### config.mk
export PLATFORM = ihp-sg13g2
export DESIGN_NAME = cii_cap_table
export DESIGN_NICKNAME = d
export VERILOG_FILES = /design/src/rtl/cii_pkg.sv /design/src/rtl/cii_entry_match.sv /design/src/rtl/cii_cap_table.sv
export SDC_FILE = /design/constraint.sdc
export NUM_CORES = 1
export LEC_CHECK = 0
export BUFFER_PORTS_ARGS = -buffer_cell sg13g2_buf_2
export CAP_MARGIN = 10
export CORE_ASPECT_RATIO = 0.6
export CORE_MARGIN = 25
export CORE_UTILIZATION = 57
export DETAILED_ROUTE_END_ITERATION = 10
export PLACE_DENSITY = 0.82
export SYNTH_ARGS = -nofsm -noshare
export SYNTH_HDL_FRONTEND = slang
export SYNTH_SLANG_ARGS = --single-unit
### constraint.sdc
create_clock -name clk -period 1.85 [get_ports clk]
set_clock_uncertainty 0.1 [all_clocks]
set_input_delay 0.0925 -clock clk [delete_from_list [all_inputs] [get_ports clk]]
set_output_delay 0.0925 -clock clk [all_outputs]
set_load 0.05 [all_outputs]
### src/rtl/cii_pkg.sv
// cii_pkg: shared FSM encoding, entry limit and CII field widths for the capability table
package cii_pkg;
  localparam int MAX_ENTRIES = 8;
  localparam int CII_ADDR_W = 10;
  localparam int CII_DATA_W = 32;
  localparam int CII_BE_W = 4;
  localparam int IDX_W = 3;
  typedef enum logic [1:0] {IDLE, WAIT, RESP} state_t;
endpackage

### src/rtl/cii_entry_match.sv
// cii_entry_match: priority address compare (addr in; hit, idx out), lowest matching entry wins
module cii_entry_match
  import cii_pkg::*;
#(
  parameter int NUM_ENTRIES = 4,
  parameter logic [NUM_ENTRIES*CII_ADDR_W-1:0] ENTRY_ADDR = {10'h018, 10'h019, 10'h01a, 10'h00d}
) (
  input  logic [CII_ADDR_W-1:0] addr,
  output logic                  hit,
  output logic [IDX_W-1:0]      idx
);
  always_comb begin
    hit = 1'b0;
    idx = '0;
    for (int i = NUM_ENTRIES - 1; i >= 0; i--)
      if (addr == ENTRY_ADDR[i*CII_ADDR_W+:CII_ADDR_W]) begin
        hit = 1'b1;
        idx = IDX_W'(i);
      end
  end
endmodule

### src/rtl/cii_cap_table.sv
// cii_cap_table: intercepts CII config dwords (req/addr/wr/be/dout in; halt, read override and cap_wr update notice out)
module cii_cap_table
  import cii_pkg::*;
#(
  parameter int NUM_ENTRIES = 4,
  parameter int HALT_LAT = 2,
  parameter logic [NUM_ENTRIES*CII_ADDR_W-1:0] ENTRY_ADDR = {10'h018, 10'h019, 10'h01a, 10'h00d},
  parameter logic [NUM_ENTRIES*CII_DATA_W-1:0] ENTRY_INIT = {32'h0, 32'h0, 32'h0, 32'h060},
  parameter logic [NUM_ENTRIES*CII_DATA_W-1:0] ENTRY_WMASK = '0
) (
  input  logic                  clk,
  input  logic                  reset_n,
  input  logic                  cii_req,
  input  logic                  cii_hdr_poisoned,
  input  logic                  cii_wr,
  input  logic [CII_BE_W-1:0]   cii_hdr_first_be,
  input  logic [CII_ADDR_W-1:0] cii_addr,
  input  logic [CII_DATA_W-1:0] cii_dout,
  output logic                  cii_override_en,
  output logic [CII_DATA_W-1:0] cii_override_din,
  output logic                  cii_halt,
  output logic                  cap_wr_valid,
  output logic [IDX_W-1:0]      cap_wr_idx,
  output logic [CII_DATA_W-1:0] cap_wr_data
);
  state_t state;
  logic [3:0] cnt;
  logic req_q, armed;
  logic [CII_ADDR_W-1:0] addr_q;
  logic wr_q, pois_q;
  logic [CII_BE_W-1:0] be_q;
  logic [CII_DATA_W-1:0] dout_q;
  logic [CII_DATA_W-1:0] shadow [NUM_ENTRIES];
  logic edge_det, go_resp, from_idle, w_sel, p_sel, hit, do_wr, do_rd;
  logic [CII_ADDR_W-1:0] a_sel;
  logic [CII_BE_W-1:0] be_sel;
  logic [CII_DATA_W-1:0] d_sel, sel_sh, sel_m, m, nv;
  logic [IDX_W-1:0] idx;
  // armed stays low after reset until cii_req has been seen low, so a request held across reset is not an edge
  assign edge_det = cii_req & ~req_q & armed & (state == IDLE);
  assign go_resp = (edge_det && HALT_LAT == 0) || (state == WAIT && cnt == 4'd0);
  // outputs are registered on entry to RESP, so with zero latency the live request fields are used
  assign from_idle = (state == IDLE);
  assign a_sel = from_idle ? cii_addr : addr_q;
  assign w_sel = from_idle ? cii_wr : wr_q;
  assign p_sel = from_idle ? cii_hdr_poisoned : pois_q;
  assign be_sel = from_idle ? cii_hdr_first_be : be_q;
  assign d_sel = from_idle ? cii_dout : dout_q;
  cii_entry_match #(.NUM_ENTRIES(NUM_ENTRIES), .ENTRY_ADDR(ENTRY_ADDR)) u_match (
    .addr(a_sel),
    .hit (hit),
    .idx (idx)
  );
  always_comb begin
    sel_sh = '0;
    sel_m = '0;
    for (int i = 0; i < NUM_ENTRIES; i++)
      if (idx == IDX_W'(i)) begin
        sel_sh = shadow[i];
        sel_m = ENTRY_WMASK[i*CII_DATA_W+:CII_DATA_W];
      end
  end
  assign m = sel_m & {{8{be_sel[3]}}, {8{be_sel[2]}}, {8{be_sel[1]}}, {8{be_sel[0]}}};
  assign nv = (sel_sh & ~m) | (d_sel & m);
  assign do_wr = go_resp & hit & w_sel & ~p_sel;
  assign do_rd = go_resp & hit & ~w_sel;
  always_ff @(posedge clk or negedge reset_n) begin
    if (!reset_n) begin
      state <= IDLE;
      cnt <= '0;
      req_q <= 1'b0;
      armed <= 1'b0;
      addr_q <= '0;
      wr_q <= 1'b0;
      pois_q <= 1'b0;
      be_q <= '0;
      dout_q <= '0;
      cii_halt <= 1'b1;
      cii_override_en <= 1'b0;
      cii_override_din <= '0;
      cap_wr_valid <= 1'b0;
      cap_wr_idx <= '0;
      cap_wr_data <= '0;
      for (int i = 0; i < NUM_ENTRIES; i++) shadow[i] <= ENTRY_INIT[i*CII_DATA_W+:CII_DATA_W];
    end else begin
      req_q <= cii_req;
      armed <= armed | ~cii_req;
      cii_halt <= ~go_resp;
      cii_override_en <= do_rd;
      cii_override_din <= do_rd ? sel_sh : '0;
      cap_wr_valid <= do_wr;
      cap_wr_idx <= do_wr ? idx : '0;
      cap_wr_data <= do_wr ? nv : '0;
      for (int i = 0; i < NUM_ENTRIES; i++) if (do_wr && idx == IDX_W'(i)) shadow[i] <= nv;
      if (edge_det) begin
        addr_q <= cii_addr;
        wr_q <= cii_wr;
        pois_q <= cii_hdr_poisoned;
        be_q <= cii_hdr_first_be;
        dout_q <= cii_dout;
        state <= (HALT_LAT == 0) ? RESP : WAIT;
        cnt <= (HALT_LAT == 0) ? 4'd0 : 4'(HALT_LAT - 1);
      end else if (state == WAIT) begin
        state <= (cnt == 4'd0) ? RESP : WAIT;
        cnt <= (cnt == 4'd0) ? cnt : cnt - 4'd1;
      end else if (state == RESP) begin
        state <= IDLE;
      end
    end
  end
endmodule

==> flow_metrics.py, run 1 <==
metrics = {
    "power": {
        "power.leakage_nw": 788.1,
        "p_per_area_nw_per_um2": 653.1,
        "ir_drop_mv": 10.63,
    },
    "layout": {
        "finalNetCount": 790,
        "final_common_cell": "dfrbpq_1",
        "area_growth_pct": 8.864,
        "drive_gt1_share_pct": 25.98,
        "final_area_um2": 17490,
        "final_cell_mix": "dfrbpq_1, buf_2, buf_1",
        "layout.cells.non_filler": 739,
        "diodes": 0,
        "fill_cells": 1196,
    },
    "worst_setup_path": {
        "cp_cell_sequence": "dlygate4sd3_1 > buf_2 > nor2_1 > nand4_1 > a221oi_1 > buf_8 > buf_2 > buf_2 > a22oi_1 > a221oi_1",
        "worstSetupEndpointType": "flop",
        "slowest_delay_ns": 0.36,
        "worstSetupPathType": "input port to flop",
        "reg2reg_depth": 9,
        "cp_num_cells": 10,
        "worst_path_max_delay_cell": "dlygate4sd3_1",
        "cp.required_ns": 1.88,
        "path_max_fanout": 7,
        "arrival_ns": 1.89,
        "critical_path.top_delay_family": "buffers and inverters",
        "crit_top_cell": "buf_2",
        "crit_buf_inv": 5,
        "worstSetupStartpointType": "input port",
    },
    "routing": {
        "routedWlPerCell_um": 33.44,
        "drcViolationCount": 0,
        "wirelength_mm": 24.71,
        "drt_iter0_drc": 346,
        "dr.pass1.iters": 4,
        "via_per_inst": 6.894,
        "via_count": 5095,
        "ant_nets": 0,
    },
    "status": {
        "status": "finished with violations",
        "violations": "negative setup slack",
    },
    "job": {
        "max-cap-violations": 0,
    },
    "global_route": {
        "antenna_found_initial": 0,
        "grt_pass1_vias": 5581,
        "grt_usage_pct": 6.626,
        "grt_pass1_wl_mm": 38.62,
        "overflow": 0,
        "grt_max_degree": 9,
    },
    "yosys": {
        "syn-num-nets": 710,
        "avgSynthCellArea_um2": 24.38,
        "synth.distinct_cells": 31,
        "syn_area_um2": 16070,
        "ys_ff_latch": 217,
        "ys_seq_area_share_pct": 66.16,
        "yosysWarningCount": 1,
        "synthCells": 659,
        "synth_ff_type": "dfrbpq_1",
    },
    "timing": {
        "drv_fanout": 0,
        "tightest_slew_ns": 0.2359,
        "setup_tns_ns": -0.01184,
        "setup_violations": 3,
        "timing.hold.ws_ns": 0.1053,
        "setup_slack_ns": -0.008723,
        "max-slew-margin-rel_pct": 90.59,
        "max_freq_ghz": 0.5380,
        "finalCritPeriodShare_pct": 100.5,
        "slew_violations": 0,
        "hold_viol": 0,
        "period_minus_slack_ns": 1.859,
    },
    "clock_network": {
        "cts_sinks": 217,
        "cts_tree": "built",
        "cts_max_level": 2,
        "clk_transition_reported_paths_ns": 0.03,
        "root_buffer": "buf_8",
        "clk-insertion-delay-late_ns": 0.29,
        "cts_buffer_depth": 3,
        "cts_made_buffers": 33,
    },
    "die": {
        "dieWidth_um": 266.8,
        "chipHeight_um": 180.1,
        "initial_core_util_pct": 57.88,
        "io_pins": 121,
        "design.core.area_um2": 27760,
        "die_area_um2": 48030,
        "fp-row-count": 34,
        "tap_cells": 0,
    },
    "place": {
        "dp_cells": 682,
        "gp_congestion": 0.4971,
        "dpl.hpwl_mm": 17.78,
        "dpl_cell_area_um2": 15750,
        "io_buffers": 83,
    },
    "hold_path": {
        "min_path_type": "flop to flop",
        "whs_path_depth": 0,
    },
}
## registers in the layout (all words and copies together) (netlist names), 2 cells and up
name and flops:
addr_q 10, cap_wr_data 32, cap_wr_idx 2, cii_override_din 32, cnt 4, shadow 128
state 2
## final cells by class
cell class                      count  area (um^2)  share of cell area, %
Sequential cell                   217        10630                  60.79
Multi-Input combinational cell    226         3110                  17.78
Timing Repair Buffer              220         2085                  11.92
Clock buffer                       34         1433                  8.194
Inverter                           40        217.7                  1.245
Tie cell                            1        7.258                0.04149
Clock inverter                      1        5.443                0.03112
## per-layer routing
metal / GRT usage [%] / wire length, um / vias up
Metal3: 10.62 / 11040 / 97
Metal1: - / - / 2544
Metal2: 16.42 / 13050 / 2454
Metal4: 0.07083 / 628 / 0
Metal5: 0 / 0 / -
## synth_stat cells (all sizes together), types with 2 or more instances
cell type | n | area (um^2)
nand3b | 4 | 50.80
nand2 | 4 | 29.03
a21oi | 3 | 27.22
nor4 | 2 | 21.77
or3 | 34 | 469.9
nand4 | 6 | 65.32
nand2b | 2 | 18.14
dfrbpq | 217 | 10630
o21ai | 4 | 36.29
inv | 40 | 217.7
nand3 | 3 | 27.22
mux2 | 45 | 852.8
a221oi | 67 | 972.5
nor2 | 7 | 58.06
nor2b | 6 | 54.43
nor3 | 3 | 27.22
buf | 174 | 2094
a22oi | 32 | 347.2
## metrics by stage
step / power, mW / util [%] / setup slack, ns
6_report: 11.42 / 63.01 / -0.008723
3_5_place_dp: 7.644 / 56.73 / 0.04933
5_1_grt: 11.71 / 63.01 / -0.07525
4_1_cts: 11.40 / 62.73 / 0.009728
3_3_place_gp: 7.596 / 56.73 / 0.1176
2_1_floorplan: 7.473 / - / 0.3581
## power by group
part | switching (mW) | internal (mW) | total, mW
combinational | 0.484 | 0.503 | 0.988
clock | 1.29 | 2.46 | 3.76
sequential | 0.0834 | 6.60 | 6.68
## kinds of logic after synthesis
family	after synthesis	synth area share, %
buffers and inverters	215	14.48
other	1	0.04517
flip-flops	217	66.16
AO/OA/AOI/OAI	106	8.609
multiplexers	45	5.308
AND/OR/NAND/NOR	75	5.398
## repair_timing
action	4_1_cts	5_1_grt
pin swaps	2	7
gates resized for setup	0	7
endpoints found under the hold margin	16	0
hold buffers	14	0
gates cloned	0	0
setup buffers	0	8
endpoints found under the setup margin	1	51
## path summary, 6_finish.rpt
path	start	endpoint	slack [ns]
setup reg to reg	state[1]	cii_override_din[0]	0.09
max in group asynchronous	reset_n	shadow[37]	0.67
setup / recovery	cii_addr[6]	cii_override_din[0]	-0.009
hold / removal	shadow[9]	shadow[9]	0.11
hold reg to reg	shadow[9]	shadow[9]	0.11
min in group asynchronous	reset_n	cii_override_din[7]	0.34
No activity file was read; power rests on OpenSTA's default activity.
==> run 2, diff against run 1 <==
- PLACE_DENSITY: 0.82 -> 0.87
==> run 2 against run 1 <==
The run now ends clean. Clock power hardly changed. Via count is 0.24% lower. Sequential power hardly changed. Sequential share of layout area increased by 0.57 points. Die area did not move. Register-to-register slack hardly changed. Fmax grew 6.0%. Combinational power shrank 7.4%. Utilization down 0.59 points. Cell area is 0.94% lower. First-iteration DRC count shrank 1.2%. Count of clock-buffer cells in the layout unchanged. Critical path type is now flop to flop. Highest routed layer is now Metal5.
==> flow_metrics.py, run 2 (synthesized netlist as in run 1, its figures left out) <==
metrics = {
    "status": {
        "status": "complete, no violations",
    },
    "clock_network": {
        "cts_buffer_depth": 3,
        "root_buffer": "buf_8",
        "cts_max_level": 2,
        "cts_made_buffers": 33,
        "clk-insertion-delay-late_ns": 0.29,
        "clk_transition_reported_paths_ns": 0.03,
        "cts_sinks": 217,
        "cts_tree": "built",
    },
    "die": {
        "initial_core_util_pct": 57.88,
        "design.core.area_um2": 27760,
        "chipHeight_um": 180.1,
        "die_area_um2": 48030,
        "dieWidth_um": 266.8,
        "fp-row-count": 34,
        "tap_cells": 0,
        "io_pins": 121,
    },
    "layout": {
        "ff_latch_area_um2": 10630,
        "top_regs": "shadow x128, cap_wr_data x32, cii_override_din x32",
        "fill_cells": 1166,
        "largest_reg_flops": 128,
        "final_area_um2": 17330,
        "layout.cells.non_filler": 733,
        "multiInputGateArea_um2": 3106,
        "area_growth_pct": 7.836,
        "final_cell_mix": "dfrbpq_1, buf_2, buf_1",
        "largest-register": "shadow",
        "diodes": 0,
        "final_common_cell": "dfrbpq_1",
        "drive_gt1_share_pct": 25.38,
        "finalNetCount": 784,
    },
    "global_route": {
        "antenna_found_initial": 0,
        "grt_pass1_wl_mm": 38.01,
        "grt_pass1_vias": 5557,
        "grt_usage_pct": 6.511,
        "grt_max_degree": 9,
        "overflow": 0,
    },
    "timing": {
        "setup_violations": 0,
        "tightest_slew_ns": 0.3562,
        "period_minus_slack_ns": 1.754,
        "slew_violations": 0,
        "drv_fanout": 0,
        "hold_viol": 0,
        "max_freq_ghz": 0.5702,
        "finalCritPeriodShare_pct": 94.79,
        "max-slew-margin-rel_pct": 85.79,
    },
    "worst_setup_path": {
        "worstSetupPathType": "flop to flop",
        "path_max_fanout": 8,
        "cp.required_ns": 1.89,
        "arrival_ns": 1.79,
        "worstSetupEndpointType": "flop",
        "worstSetupStartpointType": "flop",
    },
    "routing": {
        "dr.pass1.iters": 4,
        "via_count": 5083,
        "via_per_inst": 6.935,
        "drcViolationCount": 0,
        "ant_nets": 0,
        "wirelength_mm": 24.27,
        "routedWlPerCell_um": 33.11,
        "drt_iter0_drc": 342,
    },
    "place": {
        "dp_cells": 678,
        "gp_congestion": 0.5157,
        "io_buffers": 83,
        "dpl.hpwl_mm": 17.51,
        "dpl_cell_area_um2": 15590,
    },
    "power": {
        "seq_power_share_pct": 59.0,
        "p_sw_share_pct": 16.24,
        "p_comb_share_pct": 8.1,
        "pwr-share-clk_pct": 32.9,
        "intPower_mw": 9.500,
        "p_switching_mw": 1.842,
        "p_per_area_nw_per_um2": 654.6,
        "power.leakage_nw": 802.4,
        "total_power_mw": 11.34,
        "ir_drop_mv": 5.026,
    },
    "hold_path": {
        "min_path_type": "input port to async pin",
    },
    "job": {
        "max-cap-violations": 0,
    },
}
-- run 2: final cells by class --
cell class / count / share of cell area (%)
Clock buffer: 34 / 8.272
Clock inverter: 1 / 0.03141
Inverter: 40 / 1.257
Multi-Input combinational cell: 226 / 17.93
Sequential cell: 217 / 61.36
Tie cell: 1 / 0.04188
Timing Repair Buffer: 214 / 11.11
-- run 2: critical path, cell delays in order, from the launching register on --
cell	delay [ns]
dfrbpq_1	0.21
or2_2	0.19
a21oi_1	0.20
a221oi_1	0.08
buf_2	0.13
buf_8	0.10
buf_1	0.13
buf_1	0.11
or3_1	0.17
a221oi_1	0.17
-- run 2: power by group through the flow --
stage | Sequential (mW) | Clock (mW) | Combinational [mW]
global route | 6.70 | 3.92 | 0.983
floorplan | 6.71 | 0 | 0.768
finish | 6.69 | 3.74 | 0.915
CTS | 6.68 | 3.76 | 0.877
global placement | 6.72 | 0 | 0.804
detailed placement | 6.74 | 0 | 0.854
-- run 2: worst paths after layout --
kind | depth (start not counted) | startpoint | to | slack [ns]
hold reg to reg | 0 | shadow[107] | shadow[107] | 0.11
min in group clk | 0 | shadow[107] | shadow[107] | 0.11
setup / recovery | 9 | state[1] | cii_override_din[22] | 0.1
max in group asynchronous | 4 | reset_n | cii_override_din[0] | 1.01
setup reg to reg | 9 | state[1] | cii_override_din[22] | 0.1
hold / removal | 2 | reset_n | shadow[12] | 0.09
-- run 2: metal layers --
| metal | share of wire (%) | global-route usage [%] | wire, um |
|---|---|---|---|
| Metal5 | 0.037 | 0 | 9 |
| Metal4 | 2.4 | 0.08854 | 584 |
| Metal3 | 46 | 10.92 | 11210 |
| Metal2 | 51 | 15.50 | 12460 |
-- run 2: timing repair --
item / in CTS / in global routing
hold buffers: 13 / 0
setup buffers: 1 / 6
hold endpoints to repair: 14 / 0
pin swaps: 0 / 11
resized for setup: 0 / 14
endpoints found under the setup margin: 4 / 60
-- run 2: through the flow --
stage	util (%)	TNS, ns	setup slack, ns	hold WS [ns]
2_1_floorplan	-	0	0.3581	0.02473
3_3_place_gp	56.17	0	0.08942	0.09773
3_5_place_dp	56.17	0	0.01494	0.1005
4_1_cts	62.14	0	0.002409	0.09656
5_1_grt	62.42	-0.02188	-0.01146	0.1115
6_report	62.42	0	0.09635	0.09490
==> run 3, diff against run 2 <==
- ABC_AREA: not set -> 1
- CORE_UTILIZATION: 57 -> 56
- PLACE_DENSITY: 0.87 -> 0.86
- SETUP_SLACK_MARGIN: not set -> 0.5
==> run 3 against run 2 <==
Clock power barely moved. Routed wire length rose by 6.5%. Highest routed layer unchanged. Cell area rose by 7.9%. Worst hold slack improved by 0.0092 ns. Count of clock-buffer cells in the layout did not move.
==> flow_metrics.py, run 3 <==
metrics = {
    "yosys": {
        "yosys-top-cells-count": "dfrbpq_1, buf_1, nor2_1",
        "synth_top_cell_by_area": "dfrbpq_1",
        "synth.most_common_cell": "dfrbpq_1",
        "ys_seq_area_share_pct": 69.87,
        "ys_ff_latch": 217,
        "synthCells": 784,
        "yosysWarningCount": 1,
        "synth.distinct_cells": 20,
        "yosys-top-cells-area": "dfrbpq_1, buf_1, nor2b_1",
        "synth_ff_type": "dfrbpq_1",
        "avgSynthCellArea_um2": 19.41,
        "yosys.area.top_type_share_pct": 69.87,
        "syn-num-nets": 835,
        "syn_area_um2": 15210,
    },
    "worst_setup_path": {
        "reg2reg_depth": 14,
        "worstSetupEndpointType": "flop",
        "worstSetupStartpointType": "flop",
        "arrival_ns": 1.67,
        "worstSetupPathType": "flop to flop",
        "cp.required_ns": 1.91,
        "path_max_fanout": 8,
        "worstReg2RegStart": "state[0]",
        "crit_start": "state[0]",
    },
    "timing": {
        "period_minus_slack_ns": 1.612,
        "timing.hold.ws_ns": 0.1041,
        "max-slew-margin-rel_pct": 89.78,
        "max_freq_ghz": 0.6203,
        "tightest_slew_ns": 0.2562,
        "setup_violations": 0,
        "setup_tns_ns": 0,
        "finalCritPeriodShare_pct": 87.14,
        "drv_fanout": 0,
        "setup_slack_ns": 0.2380,
        "hold_viol": 0,
        "rsz0062_at_grt": "true",
        "slew_violations": 0,
    },
    "global_route": {
        "grt_usage_pct": 7.250,
        "antenna_found_initial": 0,
        "overflow": 0,
        "grt_max_degree": 9,
        "grt_pass1_wl_mm": 40.20,
        "grt_pass1_vias": 5759,
    },
    "routing": {
        "drcViolationCount": 0,
        "wirelength_metal2_mm": 14.23,
        "via_count": 5299,
        "drt_iter0_drc": 268,
        "routedWlPerCell_um": 29.28,
        "via_per_inst": 6.001,
        "ant_nets": 0,
        "wl_metal4_um": 445,
        "dr.pass1.iters": 4,
        "wl_metal3_mm": 11.16,
        "top_layer": "Metal5",
        "wirelength_mm": 25.86,
    },
    "die": {
        "die_area_um2": 46690,
        "tap_cells": 0,
        "design.core.area_um2": 26460,
        "io_pins": 121,
        "chipHeight_um": 177.7,
        "fp-row-count": 33,
        "initial_core_util_pct": 57.49,
        "dieWidth_um": 262.8,
    },
    "power": {
        "power.leakage_nw": 659.7,
        "p_comb_share_pct": 12.1,
        "intPower_mw": 9.598,
        "p_switching_mw": 2.264,
        "pwr-share-clk_pct": 31.7,
        "seq_power_share_pct": 56.2,
        "ir_drop_mv": 9.571,
        "p_per_area_nw_per_um2": 634.7,
        "p_sw_share_pct": 19.09,
    },
    "clock_network": {
        "cts_max_level": 2,
        "clk_transition_reported_paths_ns": 0.03,
        "root_buffer": "buf_8",
        "clk-insertion-delay-late_ns": 0.29,
        "cts_tree": "built",
        "cts_made_buffers": 33,
        "cts_buffer_depth": 3,
        "cts_sinks": 217,
    },
    "hold_path": {
        "whs_path_depth": 0,
        "worstHoldStart": "shadow[106]",
        "min_path_type": "flop to flop",
    },
    "layout": {
        "drive_gt1_share_pct": 35.11,
        "final_common_cell": "dfrbpq_1",
        "top_regs": "shadow x128, cap_wr_data x32, cii_override_din x32",
        "finalNetCount": 934,
        "diodes": 0,
        "area_growth_pct": 22.84,
        "largest_reg_flops": 128,
        "final_cell_mix": "dfrbpq_1, buf_2, buf_1",
        "largest-register": "shadow",
    },
    "place": {
        "post-place-ws_ns": 0.04577,
        "gp_congestion": 0.4939,
        "dpl.hpwl_mm": 17.06,
        "io_buffers": 83,
    },
    "status": {
        "status": "complete, no violations",
    },
    "job": {
        "max-cap-violations": 0,
    },
}
[run 3: final timing paths]
check	endpoint	slack (ns)
max	cii_override_din[19]	0.24
min	shadow[106]	0.10
max reg2reg	cii_override_din[19]	0.24
min reg2reg	shadow[106]	0.10
max in group asynchronous	cii_override_din[14]	0.65
min in group asynchronous	shadow[71]	0.33
[run 3: per-layer routing]
layer / track usage, % / vias to the layer above
Metal3: 11.70 / 94
Metal1: - / 2760
Metal5: 0 / -
Metal2: 17.93 / 2442
Metal4: 0.07541 / 3
[run 3: repair_timing]
item / CTS / global route
hold endpoints to repair: 15 / 0
endpoints found under the setup margin: 68 / 81
pin swaps: 33 / 19
gates resized for setup: 128 / 49
hold buffers: 14 / 0
setup buffers: 16 / 9
[run 3: kinds of logic after synthesis]
| group | count (synthesis) | synth area share, % |
|---|---|---|
| mux | 5 | 0.5963 |
| other cells | 1 | 0.04770 |
| compound gates | 22 | 1.336 |
| simple gates | 329 | 18.55 |
| buf+inv | 210 | 9.600 |
| flops | 217 | 69.87 |
[run 3: power groups by stage]
stage	registers (mW)	clock network [mW]	logic, mW
2_1_floorplan	6.70	0	0.730
3_5_place_dp	6.71	0	1.12
3_3_place_gp	6.71	0	1.08
6_report	6.67	3.76	1.44
4_1_cts	6.67	3.76	1.34
5_1_grt	6.68	3.94	1.57
[run 3: area by class of cell]
type,count,area (um^2)
Multi-Input combinational cell,356,3658
Timing Repair Buffer,227,2676
Inverter,47,274.0
Sequential cell,217,10630
Fill cell,1018,7777
Clock buffer,34,1433
Tie cell,1,7.258
Clock inverter,1,5.443
[run 3: stage by stage]
step	total power, mW	instances	cell area, um^2	utilization (%)
2_1_floorplan	7.430	784	15560	-
4_1_cts	11.76	874	18360	69.37
5_1_grt	12.19	883	18690	70.62
6_report	11.86	883	18690	70.62
3_5_place_dp	7.834	809	15850	59.87
3_3_place_gp	7.787	809	15850	59.87
[run 3: worst max-delay path, cell delays in order, from the launching register on]
cell and delay (ns):
dfrbpq_2 0.20, inv_2 0.05, nand2_2 0.09, nor2_1 0.06, nor2_2 0.11, nand2_2 0.07
nor2_2 0.10, nand2_2 0.11, nand2_2 0.07, nor2b_2 0.05, nor3_2 0.13, buf_2 0.14
inv_8 0.05, buf_16 0.08, nor2_2 0.06
